===== src/rtl/peripheral_burst_master_wb_pkg.sv =====
// Shared Wishbone B3 definitions for the burst master: FSM states, cycle-type
// and burst-type encodings, and the per-beat CTI selection.
package peripheral_burst_master_wb_pkg;

   typedef enum logic [2:0] {
      IDLE,
      BUS,
      STALL,
      RETRY,
      DONE
   } state_t;

   localparam logic [2:0] CTI_CLASSIC      = 3'b000;
   localparam logic [2:0] CTI_INC_BURST    = 3'b010;
   localparam logic [2:0] CTI_END_OF_BURST = 3'b111;
   localparam logic [1:0] BTE_LINEAR       = 2'b00;

   // A single-beat command is a classic cycle; bursts flag their final beat.
   function automatic logic [2:0] cti_for_beat(input int unsigned beat, input int unsigned len);
      if (len == 0)
         return CTI_CLASSIC;
      else if (beat == len)
         return CTI_END_OF_BURST;
      else
         return CTI_INC_BURST;
   endfunction

endpackage


===== src/rtl/peripheral_burst_master_wb.sv =====
// Wishbone B3 burst master: turns one command into an incrementing burst of
// up to MAX_BURST beats, with write-data stalling, retry and error abort.
module peripheral_burst_master_wb
   import peripheral_burst_master_wb_pkg::*;
#(
   parameter int AW        = 32,
   parameter int DW        = 32,
   parameter int MAX_BURST = 16,
   localparam int LW       = $clog2(MAX_BURST)
) (
   input  logic            wb_clk_i,
   input  logic            wb_rst_i,
   input  logic            cmd_valid_i,
   output logic            cmd_ready_o,
   input  logic [AW-1:0]   cmd_adr_i,
   input  logic            cmd_we_i,
   input  logic [LW-1:0]   cmd_len_i,
   input  logic            wdat_valid_i,
   input  logic [DW-1:0]   wdat_i,
   output logic            wdat_ready_o,
   output logic            rdat_valid_o,
   output logic [DW-1:0]   rdat_o,
   output logic            done_o,
   output logic            err_o,
   output logic [AW-1:0]   wb_adr_o,
   output logic [DW-1:0]   wb_dat_o,
   output logic [DW/8-1:0] wb_sel_o,
   output logic            wb_we_o,
   output logic            wb_cyc_o,
   output logic            wb_stb_o,
   output logic [2:0]      wb_cti_o,
   output logic [1:0]      wb_bte_o,
   input  logic [DW-1:0]   wb_dat_i,
   input  logic            wb_ack_i,
   input  logic            wb_err_i,
   input  logic            wb_rty_i
);

   localparam logic [AW-1:0] ADR_STEP = AW'(DW / 8);

   state_t        r_state;
   state_t        w_state_next;
   logic [AW-1:0] r_adr;
   logic          r_we;
   logic [LW-1:0] r_len;
   logic [LW-1:0] r_cnt;
   logic [DW-1:0] r_wdat;
   logic [DW-1:0] r_rdat;
   logic          r_rdat_valid;
   logic          r_err;

   logic          w_cyc;
   logic          w_stb;
   logic          w_ack;
   logic          w_err;
   logic          w_rty;
   logic          w_last;
   logic          w_accept;
   logic          w_load_wdat;

   assign w_cyc  = (r_state == BUS) || (r_state == STALL);
   assign w_stb  = (r_state == BUS);
   // Responses only count while strobing; err outranks rty, rty outranks ack.
   assign w_err  = w_stb & wb_err_i;
   assign w_rty  = w_stb & wb_rty_i & ~wb_err_i;
   assign w_ack  = w_stb & wb_ack_i & ~wb_err_i & ~wb_rty_i;
   assign w_last = (r_cnt == r_len);

   always_ff @(posedge wb_clk_i or negedge wb_rst_i) begin
      if (!wb_rst_i)
         r_state <= IDLE;
      else
         r_state <= w_state_next;
   end

   always_comb begin
      w_state_next = r_state;
      w_accept     = 1'b0;
      w_load_wdat  = 1'b0;
      unique case (r_state)
         IDLE: begin
            if (cmd_valid_i) begin
               w_accept = 1'b1;
               if (cmd_we_i && !wdat_valid_i) begin
                  w_state_next = STALL;
               end else begin
                  w_state_next = BUS;
                  w_load_wdat  = cmd_we_i;
               end
            end
         end
         BUS: begin
            if (w_err)
               w_state_next = DONE;
            else if (w_rty)
               w_state_next = RETRY;
            else if (w_ack) begin
               // The next write word only becomes visible after this pop, so
               // write beats pass through STALL to register it.
               if (w_last)
                  w_state_next = DONE;
               else if (r_we)
                  w_state_next = STALL;
            end
         end
         STALL: begin
            if (wdat_valid_i) begin
               w_state_next = BUS;
               w_load_wdat  = 1'b1;
            end
         end
         RETRY:   w_state_next = BUS;
         DONE:    w_state_next = IDLE;
         default: w_state_next = IDLE;
      endcase
   end

   always_ff @(posedge wb_clk_i or negedge wb_rst_i) begin
      if (!wb_rst_i) begin
         r_adr        <= '0;
         r_we         <= 1'b0;
         r_len        <= '0;
         r_cnt        <= '0;
         r_wdat       <= '0;
         r_rdat       <= '0;
         r_rdat_valid <= 1'b0;
         r_err        <= 1'b0;
      end else begin
         r_rdat_valid <= w_ack & ~r_we;
         if (w_ack && !r_we)
            r_rdat <= wb_dat_i;
         if (w_accept) begin
            r_adr <= cmd_adr_i;
            r_we  <= cmd_we_i;
            r_len <= cmd_len_i;
            r_cnt <= '0;
            r_err <= 1'b0;
         end else if (w_ack) begin
            r_adr <= r_adr + ADR_STEP;
            r_cnt <= r_cnt + LW'(1);
         end
         if (w_err)
            r_err <= 1'b1;
         if (w_load_wdat)
            r_wdat <= wdat_i;
      end
   end

   assign cmd_ready_o  = (r_state == IDLE);
   assign wdat_ready_o = w_ack & r_we;
   assign rdat_valid_o = r_rdat_valid;
   assign rdat_o       = r_rdat;
   assign done_o       = (r_state == DONE);
   assign err_o        = (r_state == DONE) & r_err;

   assign wb_adr_o = r_adr;
   assign wb_dat_o = r_wdat;
   assign wb_sel_o = {(DW / 8){w_cyc}};
   assign wb_we_o  = r_we & w_cyc;
   assign wb_cyc_o = w_cyc;
   assign wb_stb_o = w_stb;
   assign wb_cti_o = w_cyc ? cti_for_beat(32'(r_cnt), 32'(r_len)) : CTI_CLASSIC;
   assign wb_bte_o = BTE_LINEAR;

endmodule


===== config.mk =====
export PLATFORM = ihp-sg13g2
export DESIGN_NAME = peripheral_burst_master_wb
export DESIGN_NICKNAME = d
export VERILOG_FILES = /design/src/rtl/peripheral_burst_master_wb_pkg.sv /design/src/rtl/peripheral_burst_master_wb.sv
export SDC_FILE = /design/constraint.sdc
export NUM_CORES = 1
export LEC_CHECK = 0
export ABC_AREA = 0
export BUFFER_PORTS_ARGS = -buffer_cell sg13g2_buf_2
export CAP_MARGIN = 20
export CELL_PAD_IN_SITES_DETAIL_PLACEMENT = 0
export CELL_PAD_IN_SITES_GLOBAL_PLACEMENT = 2
export CORE_MARGIN = 17
export CORE_UTILIZATION = 30
export DETAILED_ROUTE_END_ITERATION = 8
export GPL_TIMING_DRIVEN = 0
export PLACE_DENSITY = 0.79
export SLEW_MARGIN = 20
export SYNTH_ARGS = -nofsm -noshare
export SYNTH_HDL_FRONTEND = slang
export SYNTH_SLANG_ARGS = --single-unit

===== constraint.sdc =====
create_clock -name wb_clk_i -period 2.9 [get_ports wb_clk_i]
set_input_delay 0.435 -clock wb_clk_i [delete_from_list [all_inputs] [get_ports wb_clk_i]]
set_output_delay 0.435 -clock wb_clk_i [all_outputs]
set_load 0.005 [all_outputs]

# After elaboration in Yosys (flattened, before gate mapping)
# Index checks and enable logic that the tools add are counted.
# op_classes
mux	24
n_addsub	2
n_reduce_logical	10
bitwise	13
n_eq_ne	9
# op_table
cell	n
two-way mux 32 bit	2
adder 32 x 3 -> 32 bit, second input constant	1
two-way mux 3 bit	10
case mux 3 bit (4 select lines)	1
bitwise AND 1 bit	10
two-way mux 4 bit	2
two-way mux 1 bit	7
equality test 3 x 2 -> 1 bit, second input constant	2
!= test 5 x 2 -> 1 bit, second input constant	1
adder 4 x 1 -> 4 bit, second input constant	1
equality test 4 bit	1
zero test 4 bit	1
!= test 2 bit, second input constant	2
!= test 4 x 1 -> 1 bit, second input constant	1
AND reduction 4 bit	1
nonzero test 2 bit	2
equality test 3 x 1 -> 1 bit, second input constant	1
equality test 3 bit, second input constant	1
zero test 3 bit	1
inverter 1 bit	3
logical AND 1 bit	2
zero test 1 bit	2
two-way mux 2 bit	1
case mux 1 bit (2 select lines)	1
logical OR 1 bit	1
# totals
reg_bits	110
elab_cells	67
input_bits	108

# Logic depth before layout (Yosys ltp)
# Gate-level depths: netlist of run 1.
# logic_depth
word_depth	8
mapped_depth	8

# Worst setup path before layout of run 1
# OpenSTA, ideal clock, no wires.
# synth_timing
path_kind	in2out
from	input port wb_err_i
to	output port wdat_ready_o
t_arrival_ps	1053
setup_slack_ps	1412
path_stages	5
t_required_ps	2465
path_cell_list	nor2_1 and4_1 buf_1 buf_1 and2_1
# synth_between
elab_chain_cells	4
# synth_rtl
item	line	rtl
from (decl)	peripheral_burst_master_wb.sv:35	input logic wb_err_i,
inverter 1 bit	peripheral_burst_master_wb.sv:66	assign w_ack = w_stb & wb_ack_i & ~wb_err_i & ~wb_rty_i;
bitwise AND 1 bit (2 in series)	peripheral_burst_master_wb.sv:66	
bitwise AND 1 bit	peripheral_burst_master_wb.sv:150	assign wdat_ready_o = w_ack & r_we;
to (decl)	peripheral_burst_master_wb.sv:20	output logic wdat_ready_o,
# Every way passes these cells.

# Worst setup path in the final report of run 1
# layout_timing
from	register r_state[2]
to	output port wdat_ready_o
# layout_between
elab_chain_cells	5
# layout_rtl
item	line	rtl
from (decl)	peripheral_burst_master_wb.sv:41	state_t r_state;
from (signal assigned)	peripheral_burst_master_wb.sv:73	r_state <= w_state_next;
equality test 3 x 1 -> 1 bit	peripheral_burst_master_wb.sv:62	assign w_stb = (r_state == BUS);
bitwise AND 1 bit (3 in series)	peripheral_burst_master_wb.sv:66	
bitwise AND 1 bit	peripheral_burst_master_wb.sv:150	
# Every way passes these cells.

==> flow_summary.toml, run 1 <==
[clocking]
post_cts.repair.setup_buffers = 0
clock_latency_ns = 0.30
clock_sinks = 110
cts_buffers = 17
post_cts_resized = 0
cts_root_buffer = "buf_8"
hold_buffers = 0
clkTransAtPathRegs_ns = 0.03
htree_levels = 4
clockBufferDepth = 2
cts_tree = "built"

[setup_path]
cp_data_required_time_ns = 2.47
max_stage_delay_ns = 0.23
worstPathCellList = "buf_1 -> nor2_1 -> and4_1 -> buf_1 -> buf_1 -> buf_1 -> and2_1 -> buf_2"
crit_slowest_cell = "buf_1"
worstReg2RegStart = "r_state[0]"
cp.arrival_ns = 1.63
rr_worst_depth = 10
critPathLaunchType = "flip-flop"
cp-end-kind = "output pin"
cpMostUsedCell = "buf_1"
startpoint = "r_state[2]"
crit_fanout = 8
path_delay_family = "buffers and inverters"
critPathKind = "flip-flop to output pin"
timing.rr.end = "wb_adr_o[23]"
critPathBufInv = 5
reg2reg_slack_ns = 0.89

[min_path]
hold_start = "cmd_adr_i[24]"
worstHoldPathType = "input port to flip-flop"
min_path_cells = 3
holdPathEnd = "wb_adr_o[24]"

[timing]
worst_pin_slew_ns = 0.440
setup_viol = 0
fin_crit_sh = 0.712
finalCriticalPeriod_ns = 2.06
hold_violations = 0
max_freq_mhz = 484
fin_skew_ns = 0.00785
drv_fanout = 1
rsz0062_at_grt = "no"
maxSlewViolCount = 0
fin_tns_setup_ns = 0
slew_headroom = 0.824

[placement]
port_buffers = 218
place.gp.congestion = 0.562
dp.final_hpwl_um = 19100

[logic_synthesis]
yosysSeqAreaShare = 0.589
synth_seq_cells = 110
syn_inst = 437
synth.largest_area_cell = "dfrbpq_1"
syn_area_per_cell_um2 = 20.9
ys_types = 31
synth-warning-count = 1
netlist.area_leader.share = 0.589
synth.area.top_cells = "dfrbpq_1, mux2_1, o21ai_1, buf_1, nand2_1"
syn_area_um2 = 9140

[floorplan]
die-width_um = 209
nWellTaps = 0
core-area_um2 = 29600
num_rows = 45
die-area_um2 = 43500
die_h_um = 209
pin_count = 221
start_util = 0.308

[run_status]
status = "complete, but fails checks"
violations = "fanout limit"

[routing]
drtPass1Iterations = 4
drc = 0
vias_per_cell = 5.81
routed_wire_length_per_instance_um = 32.9
ant_nets = 0
drtIter0Drc = 135
routed_wl_um = 23400
dr_total_vias = 4132

[power_and_ir_drop]
powerDensity_nw_per_um2 = 518
power.total_mw = 6.29
vdd_drop_max_v = 0.00557
p_leak_nw = 1180

[cells_and_area]
area_growth_pct = 32.9
diodes = 0
n_fill_cell = 1792
nets = 819
multiInputGateArea_um2 = 3360
drive_gt1_frac = 0.345
utilization = 0.410
regArea_um2 = 5390

[global_route]
grt_pass1_vias = 4545
overflow = 0
grt_usage = 0.0702
antenna_found_initial = 0
grt_max_degree = 17
grt_pass1_wl_um = 34200

[job]
maxCapViolations = 0
==> layer usage <==
layer   wire length (um)  up-vias  global-route usage
Metal5                 0        -                   0
Metal4                75        0                   0
Metal3             10800       25               0.115
Metal2             12500     1959               0.171
Metal1                 -     2148                   -
==> synth_stat cells <==
cell type,number
a21oi_1,7
and4_1,2
buf_8,2
nand2b_1,5
dfrbpq_1,110
nor2_1,21
nor2_2,1
or2_1,2
and2_1,9
nand3b_1,2
nand2_1,30
buf_2,6
or3_1,1
and3_1,4
buf_1,31
nor2b_1,4
mux2_1,75
or4_1,1
nor3_1,8
a22oi_1,4
tielo,1
nor4_1,8
a221oi_1,3
o21ai_1,26
nand4_1,14
xor2_1,13
xnor2_1,11
inv_1,11
a21o_1,5
nor4_2,1
nand3_1,19
==> layout make-up <==
class | count | share of cell area
Buffer | 39 | 0.0269
Inverter | 11 | 0.00493
Clock inverter | 2 | 0.000896
Timing Repair Buffer | 254 | 0.184
Tie cell | 2 | 0.00119
Multi-Input combinational cell | 276 | 0.277
Clock buffer | 17 | 0.0617
Sequential cell | 110 | 0.444
==> metrics by stage <==
stage	cells	hold slack [ns]	setup WS, ns	area, um2
CTS	711	0.277	0.800	12100
global placement	656	0.292	0.809	11100
finish	711	0.294	0.835	12100
global route	711	0.269	0.687	12100
floorplan	438	0.277	1.41	9150
detailed placement	692	0.302	0.894	11400
==> how the worst max path moves through the flow <==
stage | endpoint | slack, ns | depth (start not counted)
after CTS | wdat_ready_o | 0.80 | 8
after floorplan | wdat_ready_o | 1.41 | 5
after detailed placement | rdat_o[18] | 0.89 | 9
after global placement | rdat_o[28] | 0.81 | 1
final | wdat_ready_o | 0.84 | 8
after global routing | wdat_ready_o | 0.69 | 8
==> worst register-to-register path: cells and delay by family (launching register included) <==
kind / cells / stage delay [ns]
AND/OR/NAND/NOR: 2 / 0.57
flip-flops: 1 / 0.16
AO/OA/AOI/OAI: 1 / 0.12
buffers and inverters: 7 / 1.04
==> power breakdown <==
group,switching (mW),internal (mW),total [mW]
logic,0.733,0.949,1.68
clock network,0.442,0.828,1.27
registers,0.309,3.03,3.34
==> flip-flops by register name, summed over array words and instances (netlist names) <==
name and cells:
wb_adr_o 32, rdat_o 32, r_state 3, r_len 4, wb_dat_o 32, r_we 1
rdat_valid_o 1, r_cnt 4, r_err 1
==> kinds of logic after synthesis <==
kind of cell | Yosys count | synth area share
flip-flops | 110 | 0.589
AO/OA/AOI/OAI | 45 | 0.0492
AND/OR/NAND/NOR | 132 | 0.131
XOR/XNOR | 24 | 0.0381
other | 1 | 0.000794
multiplexers | 75 | 0.149
buffers and inverters | 50 | 0.0423
==> placed cells by master (no fill, tap or decap) <==
cell	instances
buf_2	224
dfrbpq_1	110
mux2_1	75
buf_1	67
nand2_1	30
o21ai_1	26
nor2_1	21
nand3_1	19
buf_16	16
nand4_1	14
inv_1	13
xor2_1	13
xnor2_1	11
and2_1	9
nor3_1	8
nor4_1	8
a21oi_1	7
a21o_1	5
nand2b_1	5
nor2b_1	4
and3_1	4
a22oi_1	4
buf_8	3
a221oi_1	3
and4_1	2
nand3b_1	2
or2_1	2
tielo	2
nor4_2	1
nor2_2	1
or4_1	1
or3_1	1
(Power assumes the default switching activity.)
==> run 2: changes to the inputs <==
Clock period 2.9 ns to 2.1 ns, I/O delays scaled along.
==> run 2 against run 1 <==
Net effect: the run still ends with fanout limit unresolved; utilization about the same; count of clock-buffer cells in the layout did not move; clock skew barely moved; worst setup slack got worse by 0.61 ns; first-iteration DRC count down 5.2%; total power increased by 38%; routed wire length down 0.15%; cell count unchanged; global-route usage stayed put; die area did not move.
==> flow_summary.toml, run 2 (same netlist as run 1, synthesis figures left out) <==
[power_and_ir_drop]
powerDensity_nw_per_um2 = 715
p_leak_nw = 1180
vdd_drop_max_v = 0.00770

[setup_path]
crit_fanout = 8
cp.arrival_ns = 1.56
worstReg2RegStart = "r_state[0]"
cp_data_required_time_ns = 1.78
cp-end-kind = "output pin"
critPathKind = "flip-flop to output pin"
startpoint = "r_state[2]"
critPathLaunchType = "flip-flop"

[floorplan]
die-area_um2 = 43500
die_h_um = 209
pin_count = 221
core-area_um2 = 29600
nWellTaps = 0
start_util = 0.308
num_rows = 45
die-width_um = 209

[cells_and_area]
drive_gt1_frac = 0.347
n_fill_cell = 1794
utilization = 0.410
diodes = 0
nets = 819
final_common_cell = "buf_2"
area_growth_pct = 33.0
layout_common_cells = "buf_2, dfrbpq_1, mux2_1, buf_1, nand2_1"
final_cell_area_um2 = 12200

[timing]
fin_skew_ns = 0.00737
worst_pin_slew_ns = 0.440
maxSlewViolCount = 0
drv_fanout = 1
hold_violations = 0
fin_crit_sh = 0.891
finalCriticalPeriod_ns = 1.87
rsz0062_at_grt = "no"
slew_headroom = 0.825
max_freq_mhz = 535
setup_viol = 0
fin_tns_setup_ns = 0

[routing]
wl_metal2_um = 12400
dr_total_vias = 4116
routed_wl_um = 23400
routed_wire_length_per_instance_um = 32.9
drc = 0
ant_nets = 0
vias_per_cell = 5.79
wl_metal4_um = 223
dr_wl_metal3_um = 10800
drtIter0Drc = 128
drtPass1Iterations = 4

[clocking]
cts_buffers = 17
clock_latency_ns = 0.30
clockBufferDepth = 2
clock_sinks = 110
htree_levels = 4
post_cts.repair.setup_buffers = 0
cts_root_buffer = "buf_8"
cts_tree = "built"
clkTransAtPathRegs_ns = 0.03

[global_route]
grt_pass1_wl_um = 34200
grt_pass1_vias = 4545
grt_usage = 0.0702
overflow = 0
grt_max_degree = 17
antenna_found_initial = 0

[min_path]
hold_start = "cmd_adr_i[24]"
worstHoldPathType = "input port to flip-flop"

[run_status]
violations = "fanout limit"
status = "complete, but fails checks"

[placement]
port_buffers = 218
place.gp.congestion = 0.562
dpl_cell_area_um2 = 11400
dp.final_hpwl_um = 19100

[job]
maxCapViolations = 0
run 2: changes by cell type in the layout (fill, tap and decap cells not counted):
| cell | change |
|---|---|
| buf_1 | -1 |
| buf_2 | +1 |
| nor3_1 | -1 |
| nor3_2 | +1 |
run 2: metal layers:
metal | GRT usage | share of wire | vias up
Metal1 | - | - | 2149
Metal4 | 0 | 0.0095 | 0
Metal2 | 0.171 | 0.53 | 1941
Metal3 | 0.115 | 0.46 | 26
Metal5 | 0 | 0 | -
run 2: per-stage QoR:
| stage | cells | worst slack [ns] | hold WS [ns] | total power, mW |
|---|---|---|---|---|
| floorplan | 438 | 0.704 | 0.277 | 5.67 |
| global placement | 656 | 0.129 | 0.292 | 6.89 |
| detailed placement | 692 | 0.0982 | 0.302 | 6.98 |
| CTS | 711 | 0.0865 | 0.157 | 8.77 |
| global route | 711 | 0.0961 | 0.149 | 9.11 |
| finish | 711 | 0.230 | 0.175 | 8.69 |
run 2: what timing repair did:
| action | in CTS | in global routing |
|---|---|---|
| resized for setup | 0 | 2 |
| setup endpoints to repair | 0 | 15 |
| hold buffers | 0 | 0 |
run 2: area by class of cell:
cell class | count | area, um2 | share of cell area
plain buffers | 39 | 327 | 0.0269
clock buffers | 17 | 749 | 0.0616
clock inverters | 2 | 10.9 | 0.000895
inverters | 11 | 59.9 | 0.00492
multi-input cells | 276 | 3370 | 0.277
flip-flops and latches | 110 | 5390 | 0.443
tie cells | 2 | 14.5 | 0.00119
repair buffers | 254 | 2240 | 0.184
run 2: worst paths after layout:
path	to	slack, ns	cells past startpoint
max	wdat_ready_o	0.23	8
min	wb_adr_o[24]	0.17	3
max reg2reg	wb_adr_o[23]	0.26	10
min reg2reg	r_err	0.31	2
max in group asynchronous	wb_dat_o[28]	1.15	4
min in group asynchronous	wb_adr_o[3]	0.36	2
run 2: report_power, final:
group          internal [mW]  switching [mW]
Combinational           1.31            1.01
Sequential              4.18           0.427
Clock                   1.14           0.606
Total                   6.64            2.05
run 2: critical path, cell delays in order, from the launching register on:
cell and delay, ns:
dfrbpq_1 0.17, buf_1 0.12, nor2_1 0.14, and4_1 0.18
buf_1 0.12, buf_1 0.14, buf_2 0.17, and2_1 0.12
buf_2 0.09
==> run 3: changes to the inputs <==
Settings changed: CORE_MARGIN 17 to not set.
==> run 3 against run 2 <==
Net effect: the flow still finishes with violations (fanout limit); via count shrank 0.56%; non-clock buffer count is the same; maximum frequency fell by 1.4%; worst setup slack got worse by 0.027 ns; combinational power hardly changed; flip-flop and latch count did not move.
==> flow_summary.toml, run 3 (same netlist as run 1, synthesis figures left out) <==
[timing]
fin_crit_sh = 0.904
rsz0062_at_grt = "no"
hold_violations = 0
finalCriticalPeriod_ns = 1.90
fin_skew_ns = 0.0214
fin_tns_setup_ns = 0
maxSlewViolCount = 0
drv_fanout = 1
slew_headroom = 0.841
max_freq_mhz = 527
setup_viol = 0
worst_pin_slew_ns = 0.398

[clocking]
htree_levels = 4
cts_buffers = 17
post_cts.repair.setup_buffers = 0
cts_root_buffer = "buf_8"
hold_buffers = 0
cts_tree = "built"
clock_sinks = 110
clock_latency_ns = 0.31
clockBufferDepth = 2
post_cts_resized = 0
clkTransAtPathRegs_ns = 0.03

[placement]
port_buffers = 218
dp.final_hpwl_um = 19000
place.gp.congestion = 0.585

[setup_path]
critPathLaunchType = "flip-flop"
crit_slowest_cell = "buf_1"
cp_data_required_time_ns = 1.78
cpMostUsedCell = "buf_1"
startpoint = "r_state[2]"
critPathKind = "flip-flop to output pin"
max_stage_delay_ns = 0.20
crit_fanout = 8
critPathBufInv = 5
cp.arrival_ns = 1.58
worstReg2RegStart = "r_state[0]"
worstPathCellList = "buf_1 -> nor2_1 -> and4_1 -> buf_1 -> buf_1 -> buf_1 -> and2_1 -> buf_2"
path_delay_family = "buffers and inverters"
cp-end-kind = "output pin"

[routing]
routed_wire_length_per_instance_um = 32.6
drtPass1Iterations = 4
routed_wl_um = 23200
drc = 0
drtIter0Drc = 123
ant_nets = 0
dr_total_vias = 4093
vias_per_cell = 5.76

[floorplan]
die-area_um2 = 43900
die_h_um = 210
nWellTaps = 0
num_rows = 45
pin_count = 221
core-area_um2 = 29600
start_util = 0.308
die-width_um = 210

[global_route]
grt_usage = 0.0696
grt_pass1_wl_um = 34300
grt_max_degree = 17
overflow = 0
grt_pass1_vias = 4533
antenna_found_initial = 0

[run_status]
status = "complete, but fails checks"
violations = "fanout limit"

[power_and_ir_drop]
internal-power_mw = 6.64
seq_power_share = 0.531
powerDensity_nw_per_um2 = 715
switchingPower_mw = 2.04
clkPwrFrac = 0.202
p_leak_nw = 1170
p_sw_frac = 0.235
vdd_drop_max_v = 0.00687
pwr-share-comb = 0.267

[cells_and_area]
nets = 819
utilization = 0.410
layout_common_cells = "buf_2, dfrbpq_1, mux2_1, buf_1, nand2_1"
area_growth_pct = 32.9
final_common_cell = "buf_2"
drive_gt1_frac = 0.345
diodes = 0

[job]
maxCapViolations = 0

[min_path]
hold_start = "cmd_adr_i[24]"
worstHoldPathType = "input port to flip-flop"
## run 3: cell count changes in the layout (fill, tap and decap cells not counted)
cell and delta:
buf_1 +1, buf_2 -1, nor3_1 +1, nor3_2 -1
## run 3: per-stage QoR
step	hold WS (ns)	power, mW	instances	area, um2	setup WS [ns]
after detailed placement	0.309	6.98	692	11400	0.187
after global routing	0.116	9.12	711	12100	0.0325
after floorplan	0.277	5.67	438	9150	0.704
after global placement	0.308	6.90	656	11100	0.156
after CTS	0.155	8.77	711	12100	0.152
final	0.178	8.68	711	12100	0.203
## run 3: final cells by class
type                    count  area [um2]
multi-input cells         276        3360
flip-flops and latches    110        5390
clock buffers              17         749
clock inverters             2        10.9
repair buffers            254        2240
inverters                  11        59.9
tie cells                   2        14.5
fillers                  1822       17500
plain buffers              39         327
## run 3: power groups by stage
stage                     clock (mW)  sequential [mW]  combinational [mW]
final                           1.76             4.61                2.31
after detailed placement           0             4.64                2.34
after floorplan                    0             4.56                1.11
after global routing            1.87             4.70                2.55
after CTS                       1.79             4.62                2.36
after global placement             0             4.62                2.28
## run 3: path summary, 6_finish.rpt
path / depth (start not counted) / endpoint / slack [ns]
setup / recovery: 8 / wdat_ready_o / 0.20
hold / removal: 3 / wb_adr_o[24] / 0.18
setup reg to reg: 10 / wb_adr_o[23] / 0.21
hold reg to reg: 1 / wb_dat_o[18] / 0.31
max in group asynchronous: 4 / wb_dat_o[28] / 1.23
min in group asynchronous: 2 / wb_adr_o[20] / 0.42
## run 3: layer usage
layer	vias up	wire length, um	global-route usage
Metal1	2149	-	-
Metal2	1926	12000	0.165
Metal3	18	11000	0.118
Metal4	0	121	0
Metal5	-	0	0
## run 3: tightest hold or removal path, cell delays in order
cell and delay, ns:
buf_2 0.06, nand2_1 0.03, o21ai_1 0.03
